### src/rtl/tpx3_tcp_packer_if.sv
// Arbiter-side and TCP-side handshake signals of the Timepix3 TCP packer.
// The slave modport is the packer's view; the master modport is the driving side.
interface tpx3_tcp_packer_if;
    logic        ARB_WRITE;
    logic [31:0] ARB_DATA;
    logic        ARB_READY;
    logic        TCP_OPEN;
    logic        TCP_TX_FULL;
    logic        TCP_TX_WR;
    logic [7:0]  TCP_TX_DATA;

    modport slave (
        input  ARB_WRITE,
        input  ARB_DATA,
        input  TCP_OPEN,
        input  TCP_TX_FULL,
        output ARB_READY,
        output TCP_TX_WR,
        output TCP_TX_DATA
    );

    modport master (
        output ARB_WRITE,
        output ARB_DATA,
        output TCP_OPEN,
        output TCP_TX_FULL,
        input  ARB_READY,
        input  TCP_TX_WR,
        input  TCP_TX_DATA
    );
endinterface

### src/rtl/tpx3_tcp_packer.sv
// Buffers 32-bit arbiter words in a FIFO and streams them LSB byte first
// into a TCP transmit buffer, one byte per cycle when the buffer has room.
module tpx3_tcp_packer #(
    parameter int unsigned DEPTH = 16,
    parameter int unsigned LW    = $clog2(DEPTH) + 1
) (
    input  logic              BUS_CLK,
    input  logic              BUS_RST_N,
    tpx3_tcp_packer_if.slave  bus,
    input  logic              CLR_ERR,
    output logic [LW-1:0]     FIFO_LEVEL,
    output logic              OVERFLOW,
    output logic [31:0]       WORD_CNT
);

    localparam int unsigned AW = $clog2(DEPTH);

    typedef enum logic [2:0] {StIdle, StB0, StB1, StB2, StB3} state_e;

    state_e          state_q, state_d;
    logic [31:0]     mem_q [DEPTH];
    logic [AW-1:0]   wr_ptr_q, wr_ptr_d;
    logic [AW-1:0]   rd_ptr_q, rd_ptr_d;
    logic [LW-1:0]   level_q, level_d;
    logic [31:0]     word_q, word_d;
    logic            tx_wr_q, tx_wr_d;
    logic [7:0]      tx_data_q, tx_data_d;
    logic            ready_q, ready_d;
    logic            ovf_q, ovf_d;
    logic [31:0]     cnt_q, cnt_d;
    logic            init_q;
    logic            fifo_full, fifo_empty;
    logic            pop, push, drop;

    assign fifo_full  = (level_q == LW'(DEPTH));
    assign fifo_empty = (level_q == '0);

    // Serializer: the word register is loaded on pop and bytes are picked by state.
    always_comb begin
        state_d   = state_q;
        word_d    = word_q;
        tx_wr_d   = 1'b0;
        tx_data_d = tx_data_q;
        cnt_d     = cnt_q;
        pop       = 1'b0;
        if (!bus.TCP_OPEN) begin
            state_d = StIdle;
        end else begin
            unique case (state_q)
                StIdle: begin
                    if (!fifo_empty) begin
                        pop     = 1'b1;
                        word_d  = mem_q[rd_ptr_q];
                        state_d = StB0;
                    end
                end
                StB0: begin
                    if (!bus.TCP_TX_FULL) begin
                        tx_wr_d   = 1'b1;
                        tx_data_d = word_q[7:0];
                        state_d   = StB1;
                    end
                end
                StB1: begin
                    if (!bus.TCP_TX_FULL) begin
                        tx_wr_d   = 1'b1;
                        tx_data_d = word_q[15:8];
                        state_d   = StB2;
                    end
                end
                StB2: begin
                    if (!bus.TCP_TX_FULL) begin
                        tx_wr_d   = 1'b1;
                        tx_data_d = word_q[23:16];
                        state_d   = StB3;
                    end
                end
                StB3: begin
                    if (!bus.TCP_TX_FULL) begin
                        tx_wr_d   = 1'b1;
                        tx_data_d = word_q[31:24];
                        cnt_d     = cnt_q + 32'd1;
                        if (!fifo_empty) begin
                            pop     = 1'b1;
                            word_d  = mem_q[rd_ptr_q];
                            state_d = StB0;
                        end else begin
                            state_d = StIdle;
                        end
                    end
                end
                default: state_d = StIdle;
            endcase
        end
    end

    // A full FIFO still accepts a word when the serializer pops in the same cycle.
    always_comb begin
        push     = bus.ARB_WRITE && bus.TCP_OPEN && (!fifo_full || pop);
        drop     = bus.ARB_WRITE && bus.TCP_OPEN && fifo_full && !pop;
        wr_ptr_d = wr_ptr_q + AW'(push);
        rd_ptr_d = rd_ptr_q + AW'(pop);
        level_d  = level_q + LW'(push) - LW'(pop);
        if (!bus.TCP_OPEN) begin
            wr_ptr_d = '0;
            rd_ptr_d = '0;
            level_d  = '0;
        end
        ready_d = bus.TCP_OPEN && init_q && (level_d <= LW'(DEPTH - 2));
        if (drop) begin
            ovf_d = 1'b1;
        end else if (CLR_ERR) begin
            ovf_d = 1'b0;
        end else begin
            ovf_d = ovf_q;
        end
    end

    always_ff @(posedge BUS_CLK) begin
        if (push) begin
            mem_q[wr_ptr_q] <= bus.ARB_DATA;
        end
    end

    always_ff @(posedge BUS_CLK or negedge BUS_RST_N) begin
        if (!BUS_RST_N) begin
            state_q   <= StIdle;
            wr_ptr_q  <= '0;
            rd_ptr_q  <= '0;
            level_q   <= '0;
            word_q    <= '0;
            tx_wr_q   <= 1'b0;
            tx_data_q <= 8'h00;
            ready_q   <= 1'b0;
            ovf_q     <= 1'b0;
            cnt_q     <= '0;
            init_q    <= 1'b0;
        end else begin
            state_q   <= state_d;
            wr_ptr_q  <= wr_ptr_d;
            rd_ptr_q  <= rd_ptr_d;
            level_q   <= level_d;
            word_q    <= word_d;
            tx_wr_q   <= tx_wr_d;
            tx_data_q <= tx_data_d;
            ready_q   <= ready_d;
            ovf_q     <= ovf_d;
            cnt_q     <= cnt_d;
            // Holds ARB_READY low for the first edge after reset release.
            init_q    <= 1'b1;
        end
    end

    assign bus.ARB_READY   = ready_q;
    assign bus.TCP_TX_WR   = tx_wr_q;
    assign bus.TCP_TX_DATA = tx_data_q;
    assign FIFO_LEVEL      = level_q;
    assign OVERFLOW        = ovf_q;
    assign WORD_CNT        = cnt_q;

endmodule

### src/flat_wrapper.sv
// flat-port wrapper written by rule: the top's interface ports become plain ports
module tpx3_tcp_packer_flat 
#(
    parameter int unsigned DEPTH = 16,
    parameter int unsigned LW    = $clog2(DEPTH) + 1
)
  (BUS_CLK, BUS_RST_N, CLR_ERR, FIFO_LEVEL, OVERFLOW, WORD_CNT, bus_ARB_WRITE, bus_ARB_DATA, bus_TCP_OPEN, bus_TCP_TX_FULL, bus_ARB_READY, bus_TCP_TX_WR, bus_TCP_TX_DATA);
  tpx3_tcp_packer_if bus_i ();
  input  logic BUS_CLK;
  input  logic BUS_RST_N;
  input  logic CLR_ERR;
  output logic [LW-1:0] FIFO_LEVEL;
  output logic OVERFLOW;
  output logic [31:0] WORD_CNT;
  input wire logic [$bits(bus_i.ARB_WRITE)-1:0] bus_ARB_WRITE;
  input wire logic [$bits(bus_i.ARB_DATA)-1:0] bus_ARB_DATA;
  input wire logic [$bits(bus_i.TCP_OPEN)-1:0] bus_TCP_OPEN;
  input wire logic [$bits(bus_i.TCP_TX_FULL)-1:0] bus_TCP_TX_FULL;
  output wire logic [$bits(bus_i.ARB_READY)-1:0] bus_ARB_READY;
  output wire logic [$bits(bus_i.TCP_TX_WR)-1:0] bus_TCP_TX_WR;
  output wire logic [$bits(bus_i.TCP_TX_DATA)-1:0] bus_TCP_TX_DATA;
  assign bus_i.ARB_WRITE = bus_ARB_WRITE;
  assign bus_i.ARB_DATA = bus_ARB_DATA;
  assign bus_i.TCP_OPEN = bus_TCP_OPEN;
  assign bus_i.TCP_TX_FULL = bus_TCP_TX_FULL;
  assign bus_ARB_READY = bus_i.ARB_READY;
  assign bus_TCP_TX_WR = bus_i.TCP_TX_WR;
  assign bus_TCP_TX_DATA = bus_i.TCP_TX_DATA;
  tpx3_tcp_packer #(.DEPTH(DEPTH), .LW(LW)) u_core (.BUS_CLK(BUS_CLK), .BUS_RST_N(BUS_RST_N), .bus(bus_i), .CLR_ERR(CLR_ERR), .FIFO_LEVEL(FIFO_LEVEL), .OVERFLOW(OVERFLOW), .WORD_CNT(WORD_CNT));
endmodule
### config.mk
export PLATFORM = ihp-sg13g2
export DESIGN_NAME = tpx3_tcp_packer_flat
export DESIGN_NICKNAME = d
export VERILOG_FILES = /design/src/rtl/tpx3_tcp_packer_if.sv /design/src/rtl/tpx3_tcp_packer.sv /design/src/flat_wrapper.sv
export SDC_FILE = /design/constraint.sdc
export NUM_CORES = 1
export LEC_CHECK = 0
export BUFFER_PORTS_ARGS = -buffer_cell sg13g2_buf_2
export CAP_MARGIN = 10
export CORE_ASPECT_RATIO = 0.7
export CORE_MARGIN = 20
export CORE_UTILIZATION = 35
export DETAILED_ROUTE_END_ITERATION = 8
export GPL_ROUTABILITY_DRIVEN = 0
export PLACE_DENSITY_LB_ADDON = 0.3
export SETUP_SLACK_MARGIN = 0.4
export SLEW_MARGIN = 20
export SYNTH_ARGS = -nofsm -noshare
export SYNTH_HDL_FRONTEND = slang
export SYNTH_SLANG_ARGS = --single-unit
### constraint.sdc
create_clock -name BUS_CLK -period 1.35 [get_ports BUS_CLK]
set_input_delay 0.135 -clock BUS_CLK [delete_from_list [all_inputs] [get_ports BUS_CLK]]
set_output_delay 0.135 -clock BUS_CLK [all_outputs]
set_load 0.02 [all_outputs]
==> run_summary.xml, run 1 <==
<?xml version="1.0" encoding="UTF-8"?>
<metrics>
  <group name="cells_and_area">
    <metric name="diodes" unit="">0</metric>
    <metric name="drive_gt1_frac" unit="">0.180</metric>
    <metric name="post_layout_util" unit="">0.466</metric>
    <metric name="mostFrequentLayoutCell" unit="">dfrbpq_1</metric>
    <metric name="flow.area_growth_from_synthesis" unit="%">31.3</metric>
    <metric name="layout_common_cells" unit="">596 x dfrbpq_1, 544 x mux2_1, 513 x tiehi</metric>
    <metric name="final_cell_count_no_fill" unit="">2714</metric>
    <metric name="design.final.nets" unit="">2749</metric>
  </group>
  <group name="clock_network">
    <metric name="cts_htree_levels" unit="">4</metric>
    <metric name="clk_root_buffer_cell" unit="">buf_16</metric>
    <metric name="cts-root-to-sink-buffers" unit="">3</metric>
    <metric name="clock_latency" unit="ns">0.33</metric>
    <metric name="clkSlewWorstSetupHoldPaths" unit="ns">0.02</metric>
    <metric name="cts_tree" unit="">done</metric>
    <metric name="clock_sink_count" unit="">604</metric>
    <metric name="cts_made_buffers" unit="">93</metric>
  </group>
  <group name="timing">
    <metric name="final-hold-violation-count" unit="">0</metric>
    <metric name="final_period_minus_worst_setup_slack" unit="ns">1.40</metric>
    <metric name="layout_skew" unit="ns">0.0128</metric>
    <metric name="achievable-frequency" unit="MHz">715</metric>
    <metric name="max_fanout_violation_count" unit="">1</metric>
    <metric name="timing.final.max_slew_violations" unit="">0</metric>
    <metric name="final_worst_path_setup_slack" unit="ns">-0.0482</metric>
    <metric name="timing.final.setup_violations" unit="">70</metric>
    <metric name="worst_pin_slew" unit="ns">0.274</metric>
    <metric name="finalCritPeriodShare" unit="">1.04</metric>
    <metric name="max_slew_margin_vs_limit" unit="">0.891</metric>
    <metric name="rsz0062_at_grt" unit="">true</metric>
  </group>
  <group name="min_path">
    <metric name="hold_wc_path_type" unit="">in -&gt; reg</metric>
    <metric name="worstHoldPathCells" unit="">2</metric>
  </group>
  <group name="worst_setup_path">
    <metric name="critPathMaxFanout" unit="">7</metric>
    <metric name="crit_required" unit="ns">1.57</metric>
    <metric name="reg2reg_depth" unit="">10</metric>
    <metric name="reg2reg_slack" unit="ns">-0.05</metric>
    <metric name="timing.critical_path.arrival" unit="ns">1.61</metric>
    <metric name="timing.critical_path.cells" unit="">or4_1, a21oi_2, a21oi_2, buf_8, nand3_1, buf_4, buf_1, buf_2, buf_8, mux2_1</metric>
    <metric name="worst_setup_path_end_kind" unit="">flip-flop</metric>
    <metric name="crit_path_top_delay_cell" unit="">or4_1</metric>
    <metric name="worstSetupPathType" unit="">reg -&gt; reg</metric>
    <metric name="startpoint_type" unit="">flip-flop</metric>
    <metric name="critical_path.max_stage_delay" unit="ns">0.22</metric>
  </group>
  <group name="route">
    <metric name="drt-pass1-iter-count" unit="">4</metric>
    <metric name="post_route_drc_violation_count" unit="">0</metric>
    <metric name="vias_per_cell" unit="">5.91</metric>
    <metric name="drtAntennaViolNets" unit="">0</metric>
    <metric name="route.layer.metal2.wl" unit="um">46500</metric>
    <metric name="detail_route.iter0.violations" unit="">567</metric>
    <metric name="metal4RoutedLength" unit="um">608</metric>
    <metric name="routed-via-count" unit="">16049</metric>
    <metric name="dr_wl_metal3" unit="um">51200</metric>
    <metric name="wire_per_inst" unit="um">36.3</metric>
    <metric name="drt-total-wl" unit="um">98500</metric>
  </group>
  <group name="floorplanning">
    <metric name="rows" unit="">83</metric>
    <metric name="coreArea" unit="um2">142000</metric>
    <metric name="die_h" unit="um">358</metric>
    <metric name="tapCellCount" unit="">0</metric>
    <metric name="ios" unit="">86</metric>
    <metric name="die_x" unit="um">494</metric>
    <metric name="die-area" unit="um2">177000</metric>
    <metric name="initial_core_util" unit="">0.355</metric>
  </group>
  <group name="yosys">
    <metric name="yosys_warns" unit="">1</metric>
    <metric name="fraction_of_the_mapped_netlist_area_in_simple_logic_gates" unit="">0.0292</metric>
    <metric name="dominantRegCellSynth" unit="">dfrbpq_1</metric>
    <metric name="mappedNetlistArea" unit="um2">50500</metric>
    <metric name="yosys.cell_types.count" unit="">34</metric>
    <metric name="synth_seq_cells" unit="">604</metric>
    <metric name="synth_compound_gate_area_share" unit="">0.0107</metric>
    <metric name="seq_area_frac_synth" unit="">0.586</metric>
    <metric name="yosys-mux-area-fraction" unit="">0.316</metric>
    <metric name="post_synth_inst_count" unit="">1783</metric>
    <metric name="synth_area_per_cell" unit="um2">28.3</metric>
    <metric name="synth_xor_area_frac" unit="">0.0115</metric>
    <metric name="dominant_combinational_cell_family_by_area_after_synthesis" unit="">multiplexers</metric>
  </group>
  <group name="placed_design">
    <metric name="portBuffers" unit="">85</metric>
    <metric name="post-place-ws" unit="ns">-0.164</metric>
    <metric name="hpwlAfterDp" unit="um">72500</metric>
    <metric name="dpl.cell_count" unit="">2488</metric>
  </group>
  <group name="global_route">
    <metric name="grt_usage" unit="">0.0712</metric>
    <metric name="via_count_of_the_first_global_routing_pass" unit="">18205</metric>
    <metric name="global_route.overflow_total" unit="">0</metric>
    <metric name="grt_start_max_net_pins" unit="">17</metric>
    <metric name="initial_antenna_violation_count" unit="">0</metric>
    <metric name="grt_first_pass_wirelength" unit="um">146000</metric>
  </group>
  <group name="power_and_ir_drop">
    <metric name="power-per-cell-area" unit="nW/um2">697</metric>
    <metric name="power.leakage" unit="nW">5350</metric>
    <metric name="ir_worst_vdd" unit="mV">9.68</metric>
    <metric name="totalPowerFinal" unit="W">0.0462</metric>
  </group>
  <group name="run_status">
    <metric name="violations" unit="">fanout limit, setup timing</metric>
    <metric name="outcome" unit="">finished with violations</metric>
  </group>
  <group name="run">
    <metric name="max_cap_viol_count" unit="">0</metric>
  </group>
</metrics>
[registers in the layout, summed over array words and instances, names as in the netlist]
signal / count
u_core.FIFO_LEVEL: 5
u_core.OVERFLOW: 1
u_core.WORD_CNT: 32
u_core.bus.ARB_READY: 1
u_core.bus.TCP_TX_DATA: 8
u_core.bus.TCP_TX_WR: 1
u_core.init_q: 1
u_core.mem_q: 512
u_core.rd_ptr_q: 4
u_core.state_q: 3
u_core.word_q: 32
u_core.wr_ptr_q: 4
[through the flow]
stage | hold WS, ns | instance area, um2 | setup TNS, ns
finish | 0.0556 | 66300 | -1.09
global route | 0.0180 | 66300 | -31.77
CTS | 0.00959 | 64800 | -5.17
detailed placement | 0.260 | 57600 | -11.74
global placement | 0.261 | 57600 | -20.42
floorplan | 0.216 | 54800 | 0
[kinds of logic (layout without fill, tap and decap cells)]
group,Yosys count,count (layout)
and+or+nand+nor,160,160
buffers and inverters,223,642
other,1,513
muxes,704,704
AOI/OAI and AO/OA,51,51
xor gates and xnor gates,40,40
DFF,604,604
[Yosys cell counts (13+ instances only)]
cell type | n | share of area
dfrbpq_1 | 604 | 0.59
mux2_1 | 544 | 0.20
mux4_1 | 160 | 0.12
buf_1 | 123 | 0.018
nand2_1 | 40 | 0.0057
buf_4 | 38 | 0.011
xnor2_1 | 27 | 0.0078
buf_2 | 26 | 0.0047
buf_8 | 26 | 0.012
nand3_1 | 23 | 0.0041
nor2_1 | 19 | 0.0027
a21oi_1 | 18 | 0.0032
nand4_1 | 15 | 0.0032
o21ai_1 | 15 | 0.0027
and2_1 | 13 | 0.0023
xor2_1 | 13 | 0.0037
[layout make-up]
type / count / area [um2]
Inverter: 10 / 56.2
Tie cell: 513 / 3720
Clock inverter: 1 / 10.9
Timing Repair Buffer: 534 / 9840
Multi-Input combinational cell: 955 / 18700
Sequential cell: 604 / 29600
Clock buffer: 97 / 4400
Fill cell: 7604 / 76000
[path summary, 6_finish.rpt]
check	startpoint	to
setup / recovery	u_core.FIFO_LEVEL[0]	u_core.mem_q[2][6]
hold / removal	bus_ARB_DATA[3]	u_core.mem_q[0][3]
setup reg to reg	u_core.FIFO_LEVEL[0]	u_core.mem_q[2][6]
hold reg to reg	u_core.init_q	u_core.bus.ARB_READY
max in group asynchronous	BUS_RST_N	u_core.WORD_CNT[27]
min in group asynchronous	BUS_RST_N	u_core.bus.TCP_TX_DATA[7]
[metal layers]
metal	vias up	GRT usage	part of all wire
Metal1	8524	-	-
Metal2	7442	0.148	0.47
Metal3	81	0.137	0.52
Metal4	2	0.000236	0.0062
Metal5	-	0.000420	0.0017
[worst max-delay path: cells and delay by family, from the launching register on]
kind	cells	cell delay [ns]
mux	1	0.15
flops	1	0.17
simple gates	2	0.26
compound gates	2	0.22
buf+inv	5	0.48
[report_power, final]
| part | switching (W) | internal [W] | total [W] |
|---|---|---|---|
| clock | 0.00544 | 0.0104 | 0.0159 |
| combinational | 0.00138 | 0.00197 | 0.00335 |
| sequential | 0.000637 | 0.0264 | 0.0270 |
| total | 0.00746 | 0.0388 | 0.0462 |
[timing repair]
item                       CTS  global route
setup endpoints to repair  611           612
gates resized for setup    149           118
hold endpoints to repair    75             0
hold buffers                24             0
pin swaps                   17            29
gates cloned                 0             0
setup buffers               58            46
(Power assumes the default switching activity.)
==> run 2: changes to the inputs <==
CORE_MARGIN = not set   (was 20)
GPL_ROUTABILITY_DRIVEN = not set   (was 0)
==> run 2 against run 1 <==
Largest cell class unchanged. Register-to-register slack worse by 0.08 ns. Critical path type unchanged. Critical path depth stayed put. Cell count is 0.33% higher. Hold slack worse by 0.00087 ns. The flow still finishes with violations (fanout limit, setup timing). Core utilization is 0.76 points higher. Sequential power hardly changed. Critical endpoint is now u_core.mem_q[2][24]. Via count is 1.3% higher. Die area is 2.4% lower.
==> run_summary.xml, run 2 (synthesis gave the netlist of run 1 again) <==
<?xml version="1.0" encoding="UTF-8"?>
<metrics>
  <group name="cells_and_area">
    <metric name="largest_reg_flops" unit="">512</metric>
    <metric name="diodes" unit="">0</metric>
    <metric name="design.final.nets" unit="">2758</metric>
    <metric name="layout_common_cells" unit="">590 x dfrbpq_1, 544 x mux2_1, 513 x tiehi</metric>
    <metric name="post_layout_util" unit="">0.474</metric>
    <metric name="drive_gt1_frac" unit="">0.192</metric>
    <metric name="mostFrequentLayoutCell" unit="">dfrbpq_1</metric>
    <metric name="largest_register_by_flop_count" unit="">u_core.mem_q</metric>
    <metric name="final_cell_count_no_fill" unit="">2723</metric>
    <metric name="stdcell_area" unit="um2">67400</metric>
    <metric name="flow.area_growth_from_synthesis" unit="%">33.5</metric>
  </group>
  <group name="worst_setup_path">
    <metric name="critPathMaxFanout" unit="">6</metric>
    <metric name="worstSetupPathType" unit="">reg -&gt; reg</metric>
    <metric name="timing.critical_path.arrival" unit="ns">1.69</metric>
    <metric name="reg2reg_slack" unit="ns">-0.13</metric>
    <metric name="reg2reg_to" unit="">u_core.mem_q[2][24]</metric>
    <metric name="critPathTopFamily" unit="">buffers and inverters</metric>
    <metric name="startpoint_of_the_worst_register_to_register_path" unit="">u_core.FIFO_LEVEL[3]</metric>
    <metric name="crit_path_top_delay_cell" unit="">or4_1</metric>
    <metric name="crit_path_buf_inv_count" unit="">5</metric>
    <metric name="worst_setup_path_end_kind" unit="">flip-flop</metric>
    <metric name="crit_required" unit="ns">1.56</metric>
    <metric name="timing.critical_path.cells" unit="">or4_1, a21oi_2, a21oi_2, buf_2, nand3_1, buf_4, buf_16, buf_16, buf_16, mux2_1</metric>
    <metric name="critical-path-top-cell-by-count" unit="">buf_16</metric>
    <metric name="reg2reg_depth" unit="">10</metric>
    <metric name="startpoint_type" unit="">flip-flop</metric>
    <metric name="critical_path.max_stage_delay" unit="ns">0.23</metric>
  </group>
  <group name="run">
    <metric name="max_cap_viol_count" unit="">0</metric>
  </group>
  <group name="clock_network">
    <metric name="cts_made_buffers" unit="">93</metric>
    <metric name="clock_sink_count" unit="">604</metric>
    <metric name="clock_latency" unit="ns">0.34</metric>
    <metric name="clkSlewWorstSetupHoldPaths" unit="ns">0.03</metric>
    <metric name="cts-root-to-sink-buffers" unit="">3</metric>
    <metric name="clk_root_buffer_cell" unit="">buf_16</metric>
    <metric name="cts_htree_levels" unit="">4</metric>
    <metric name="cts_tree" unit="">done</metric>
  </group>
  <group name="floorplanning">
    <metric name="initial_core_util" unit="">0.355</metric>
    <metric name="die_h" unit="um">353</metric>
    <metric name="die_x" unit="um">489</metric>
    <metric name="coreArea" unit="um2">142000</metric>
    <metric name="tapCellCount" unit="">0</metric>
    <metric name="ios" unit="">86</metric>
    <metric name="rows" unit="">83</metric>
    <metric name="die-area" unit="um2">173000</metric>
  </group>
  <group name="placed_design">
    <metric name="portBuffers" unit="">85</metric>
    <metric name="hpwlAfterDp" unit="um">72500</metric>
    <metric name="routabilityCongestion" unit="">0.451</metric>
    <metric name="placed_inst_area" unit="um2">57600</metric>
    <metric name="dpl.cell_count" unit="">2488</metric>
  </group>
  <group name="timing">
    <metric name="timing.final.setup_violations" unit="">498</metric>
    <metric name="final-hold-violation-count" unit="">0</metric>
    <metric name="finalCritPeriodShare" unit="">1.09</metric>
    <metric name="final_worst_path_setup_slack" unit="ns">-0.127</metric>
    <metric name="max_slew_margin_vs_limit" unit="">0.889</metric>
    <metric name="timing.final.max_slew_violations" unit="">0</metric>
    <metric name="post_route_setup_tns" unit="ns">-29.66</metric>
    <metric name="worst_pin_slew" unit="ns">0.279</metric>
    <metric name="max_fanout_violation_count" unit="">1</metric>
    <metric name="rsz0062_at_grt" unit="">true</metric>
    <metric name="layout_skew" unit="ns">0.0127</metric>
    <metric name="achievable-frequency" unit="MHz">677</metric>
    <metric name="final_period_minus_worst_setup_slack" unit="ns">1.48</metric>
  </group>
  <group name="global_route">
    <metric name="grt_start_max_net_pins" unit="">17</metric>
    <metric name="global_route.overflow_total" unit="">0</metric>
    <metric name="initial_antenna_violation_count" unit="">1</metric>
    <metric name="grt_first_pass_wirelength" unit="um">146000</metric>
    <metric name="globalRoutemetal3Util" unit="">0.144</metric>
    <metric name="grt_busiest_layer" unit="">Metal2</metric>
    <metric name="via_count_of_the_first_global_routing_pass" unit="">18346</metric>
    <metric name="grt.metal4_usage" unit="">0</metric>
    <metric name="grt_usage" unit="">0.0733</metric>
    <metric name="grt.metal2_usage" unit="">0.148</metric>
  </group>
  <group name="min_path">
    <metric name="timing.hold.worst.start" unit="">bus_ARB_DATA[3]</metric>
    <metric name="worstHoldPathCells" unit="">2</metric>
    <metric name="holdPathEnd" unit="">u_core.mem_q[3][3]</metric>
    <metric name="hold_wc_path_type" unit="">in -&gt; reg</metric>
  </group>
  <group name="power_and_ir_drop">
    <metric name="power.leakage" unit="nW">5320</metric>
    <metric name="power-per-cell-area" unit="nW/um2">687</metric>
    <metric name="totalPowerFinal" unit="W">0.0463</metric>
    <metric name="ir_worst_vdd" unit="mV">16.1</metric>
  </group>
  <group name="route">
    <metric name="post_route_drc_violation_count" unit="">0</metric>
    <metric name="wire_per_inst" unit="um">36.6</metric>
    <metric name="drt-total-wl" unit="um">99700</metric>
    <metric name="vias_per_cell" unit="">5.97</metric>
    <metric name="drtAntennaViolNets" unit="">0</metric>
    <metric name="detail_route.iter0.violations" unit="">565</metric>
    <metric name="routed-via-count" unit="">16261</metric>
    <metric name="drt-pass1-iter-count" unit="">4</metric>
  </group>
  <group name="run_status">
    <metric name="outcome" unit="">finished with violations</metric>
    <metric name="violations" unit="">fanout limit, setup timing</metric>
  </group>
</metrics>
run 2: changes by cell type in the layout (fill, tap and decap cells not counted), moves of 13 or more:
cell / change
buf_16: +18
buf_1: -13
buf_8: +21
buf_4: -15
run 2: how the worst max path moves through the flow:
stage | cells after the start | endpoint | startpoint | slack [ns]
after global placement | 8 | u_core.mem_q[2][11] | u_core.state_q[0] | -0.18
final | 10 | u_core.mem_q[2][24] | u_core.FIFO_LEVEL[3] | -0.13
after detailed placement | 8 | u_core.mem_q[2][18] | u_core.state_q[0] | -0.15
after global routing | 9 | u_core.mem_q[2][11] | u_core.FIFO_LEVEL[2] | -0.22
after floorplan | 10 | u_core.mem_q[2][10] | u_core.FIFO_LEVEL[1] | 0.03
after CTS | 9 | u_core.mem_q[2][11] | u_core.FIFO_LEVEL[0] | -0.14
run 2: layout make-up:
type	count	area, um2
Clock buffer	97	4400
Clock inverter	1	10.9
Fill cell	7521	74900
Inverter	10	56.2
Multi-Input combinational cell	955	18800
Sequential cell	604	29600
Tie cell	513	3720
Timing Repair Buffer	543	10900
run 2: what timing repair did:
item,4_1_cts,5_1_grt
gates resized for setup,221,138
endpoints found under the setup margin,606,608
pin swaps,20,44
hold buffers,28,0
setup buffers,63,46
hold endpoints to repair,85,0
run 2: where the power goes:
| group | total [W] | internal (W) | switching [W] |
|---|---|---|---|
| registers | 0.0270 | 0.0264 | 0.000610 |
| logic | 0.00341 | 0.00201 | 0.00140 |
| clock network | 0.0159 | 0.0104 | 0.00548 |
| total | 0.0463 | 0.0388 | 0.00748 |
run 2: layer usage:
metal	share of wire	wire length [um]
Metal5	0.00043	43
Metal4	0.0056	559
Metal3	0.53	52500
Metal2	0.47	46600
run 2: stage by stage:
step | hold slack (ns) | setup WS (ns)
6_report | 0.0547 | -0.127
5_1_grt | 0.00842 | -0.221
4_1_cts | 0.00139 | -0.138
3_5_place_dp | 0.258 | -0.152
3_3_place_gp | 0.266 | -0.180
2_1_floorplan | 0.216 | 0.0258
==> run 3: changes to the inputs <==
clock period = 1.2 ns   (was 1.35 ns; I/O delays follow)
==> run 3 against run 2 <==
The flow still finishes with violations (fanout limit, setup timing). Clock power rose by 13%. Clock-buffer cell count unchanged. Total power grew 13%. Cell count rose by 3.1%. Clock skew is 0.00054 ns lower. Critical path depth decreased by 1. Critical endpoint is now u_core.mem_q[14][20].
==> run_summary.xml, run 3 (synthesis gave the netlist of run 1 again) <==
<?xml version="1.0" encoding="UTF-8"?>
<metrics>
  <group name="run_status">
    <metric name="violations" unit="">fanout limit, setup timing</metric>
    <metric name="outcome" unit="">finished with violations</metric>
  </group>
  <group name="timing">
    <metric name="achievable-frequency" unit="MHz">705</metric>
    <metric name="whs" unit="ns">0.160</metric>
    <metric name="finalCritPeriodShare" unit="">1.18</metric>
    <metric name="rsz0062_at_grt" unit="">true</metric>
    <metric name="layout_skew" unit="ns">0.0121</metric>
    <metric name="post_route_setup_tns" unit="ns">-82.12</metric>
    <metric name="max_slew_margin_vs_limit" unit="">0.859</metric>
    <metric name="final_period_minus_worst_setup_slack" unit="ns">1.42</metric>
    <metric name="final_worst_path_setup_slack" unit="ns">-0.219</metric>
    <metric name="timing.final.max_slew_violations" unit="">0</metric>
    <metric name="final-hold-violation-count" unit="">0</metric>
    <metric name="timing.final.setup_violations" unit="">576</metric>
    <metric name="worst_pin_slew" unit="ns">0.354</metric>
    <metric name="max_fanout_violation_count" unit="">1</metric>
  </group>
  <group name="clock_network">
    <metric name="cts_tree" unit="">done</metric>
    <metric name="cts-root-to-sink-buffers" unit="">3</metric>
    <metric name="cts_made_buffers" unit="">93</metric>
    <metric name="clock_sink_count" unit="">604</metric>
    <metric name="clk_root_buffer_cell" unit="">buf_16</metric>
    <metric name="clock_latency" unit="ns">0.33</metric>
    <metric name="clkSlewWorstSetupHoldPaths" unit="ns">0.03</metric>
    <metric name="cts_htree_levels" unit="">4</metric>
  </group>
  <group name="floorplanning">
    <metric name="ios" unit="">86</metric>
    <metric name="coreArea" unit="um2">142000</metric>
    <metric name="rows" unit="">83</metric>
    <metric name="tapCellCount" unit="">0</metric>
    <metric name="initial_core_util" unit="">0.355</metric>
    <metric name="die_h" unit="um">353</metric>
    <metric name="die_x" unit="um">489</metric>
    <metric name="die-area" unit="um2">173000</metric>
  </group>
  <group name="global_route">
    <metric name="via_count_of_the_first_global_routing_pass" unit="">18368</metric>
    <metric name="grt_usage" unit="">0.0745</metric>
    <metric name="initial_antenna_violation_count" unit="">1</metric>
    <metric name="global_route.overflow_total" unit="">0</metric>
    <metric name="grt_first_pass_wirelength" unit="um">149000</metric>
    <metric name="grt_start_max_net_pins" unit="">17</metric>
  </group>
  <group name="cells_and_area">
    <metric name="design.final.nets" unit="">2843</metric>
    <metric name="layout_common_cells" unit="">583 x dfrbpq_1, 544 x mux2_1, 513 x tiehi</metric>
    <metric name="mostFrequentLayoutCell" unit="">dfrbpq_1</metric>
    <metric name="drive_gt1_frac" unit="">0.208</metric>
    <metric name="diodes" unit="">0</metric>
    <metric name="flow.area_growth_from_synthesis" unit="%">36.7</metric>
    <metric name="largest_reg_flops" unit="">512</metric>
    <metric name="largest_register_by_flop_count" unit="">u_core.mem_q</metric>
  </group>
  <group name="worst_setup_path">
    <metric name="crit_path_buf_inv_count" unit="">4</metric>
    <metric name="critPathTopFamily" unit="">buffers and inverters</metric>
    <metric name="timing.critical_path.arrival" unit="ns">1.63</metric>
    <metric name="startpoint_type" unit="">flip-flop</metric>
    <metric name="worstSetupPathType" unit="">reg -&gt; reg</metric>
    <metric name="worst_setup_path_end_kind" unit="">flip-flop</metric>
    <metric name="reg2reg_slack" unit="ns">-0.22</metric>
    <metric name="crit_path_top_delay_cell" unit="">or4_1</metric>
    <metric name="critPathMaxFanout" unit="">8</metric>
    <metric name="critical_path.max_stage_delay" unit="ns">0.23</metric>
    <metric name="crit_required" unit="ns">1.41</metric>
    <metric name="timing.critical_path.cells" unit="">or4_1, a21oi_2, a21oi_2, buf_2, nand4_1, buf_4, buf_16, buf_16, mux2_1</metric>
  </group>
  <group name="route">
    <metric name="wire_per_inst" unit="um">36.1</metric>
    <metric name="detail_route.iter0.violations" unit="">645</metric>
    <metric name="post_route_drc_violation_count" unit="">0</metric>
    <metric name="vias_per_cell" unit="">5.87</metric>
    <metric name="drt-pass1-iter-count" unit="">4</metric>
    <metric name="drtAntennaViolNets" unit="">0</metric>
    <metric name="drt-total-wl" unit="um">101000</metric>
    <metric name="routed-via-count" unit="">16484</metric>
  </group>
  <group name="power_and_ir_drop">
    <metric name="power.leakage" unit="nW">5280</metric>
    <metric name="power-per-cell-area" unit="nW/um2">757</metric>
    <metric name="ir_worst_vdd" unit="mV">15.2</metric>
  </group>
  <group name="placed_design">
    <metric name="portBuffers" unit="">85</metric>
    <metric name="routabilityCongestion" unit="">0.451</metric>
    <metric name="post-place-ws" unit="ns">-0.312</metric>
    <metric name="hpwlAfterDp" unit="um">74200</metric>
  </group>
  <group name="run">
    <metric name="max_cap_viol_count" unit="">0</metric>
  </group>
  <group name="min_path">
    <metric name="hold_wc_path_type" unit="">in -&gt; reg</metric>
  </group>
</metrics>
[run 3: cell count changes in the layout (fill, tap and decap cells not counted), sizes merged]
cell / change
buf: +82
dlygate4sd3: +3
[run 3: worst paths after layout]
path / startpoint / endpoint / depth (start not counted)
max in group asynchronous: BUS_RST_N / u_core.WORD_CNT[27] / 4
min in group asynchronous: BUS_RST_N / u_core.FIFO_LEVEL[2] / 2
setup reg to reg: u_core.FIFO_LEVEL[1] / u_core.mem_q[14][20] / 9
setup / recovery: u_core.FIFO_LEVEL[1] / u_core.mem_q[14][20] / 9
hold / removal: bus_ARB_WRITE / u_core.OVERFLOW / 4
hold reg to reg: u_core.WORD_CNT[31] / u_core.WORD_CNT[31] / 1
[run 3: repair_timing]
item | in CTS | in global routing
pin swaps | 43 | 32
setup buffers | 80 | 53
gates resized for setup | 301 | 127
hold buffers | 31 | 0
endpoints found under the hold margin | 107 | 0
endpoints found under the setup margin | 651 | 666
[run 3: area by class of cell]
cell class	count	area (um2)
Fill cell	7300	73300
Clock buffer	97	4400
Tie cell	513	3720
Clock inverter	1	10.9
Inverter	10	58.1
Multi-Input combinational cell	955	18800
Sequential cell	604	29600
Timing Repair Buffer	628	12500
[run 3: per-stage QoR]
step / std cells / power [W] / cell area (um2) / util
2_1_floorplan: 2295 / 0.0328 / 55400 / -
3_3_place_gp: 2546 / 0.0340 / 58300 / 0.410
3_5_place_dp: 2546 / 0.0341 / 58300 / 0.410
4_1_cts: 2755 / 0.0523 / 67200 / 0.472
5_1_grt: 2808 / 0.0536 / 69100 / 0.485
6_report: 2808 / 0.0523 / 69100 / 0.485
[run 3: where the power goes]
group | internal [W] | switching (W)
clock | 0.0117 | 0.00614
combinational | 0.00239 | 0.00159
sequential | 0.0297 | 0.000770
total | 0.0438 | 0.00850
[run 3: metal layers]
metal,vias to the layer above,share of wire,routed length (um),GRT usage
Metal5,-,0.00037,38,0
Metal2,7618,0.48,49200,0.157
Metal4,9,0.0072,732,0.000189
Metal3,134,0.51,51500,0.141
Metal1,8723,-,-,-
[run 3: worst min-delay path, delay by kind of cell]
kind	cells	cell delay (ns)
AO/OA/AOI/OAI	1	0.05
buffers and inverters	2	0.21
AND/OR/NAND/NOR	1	0.08
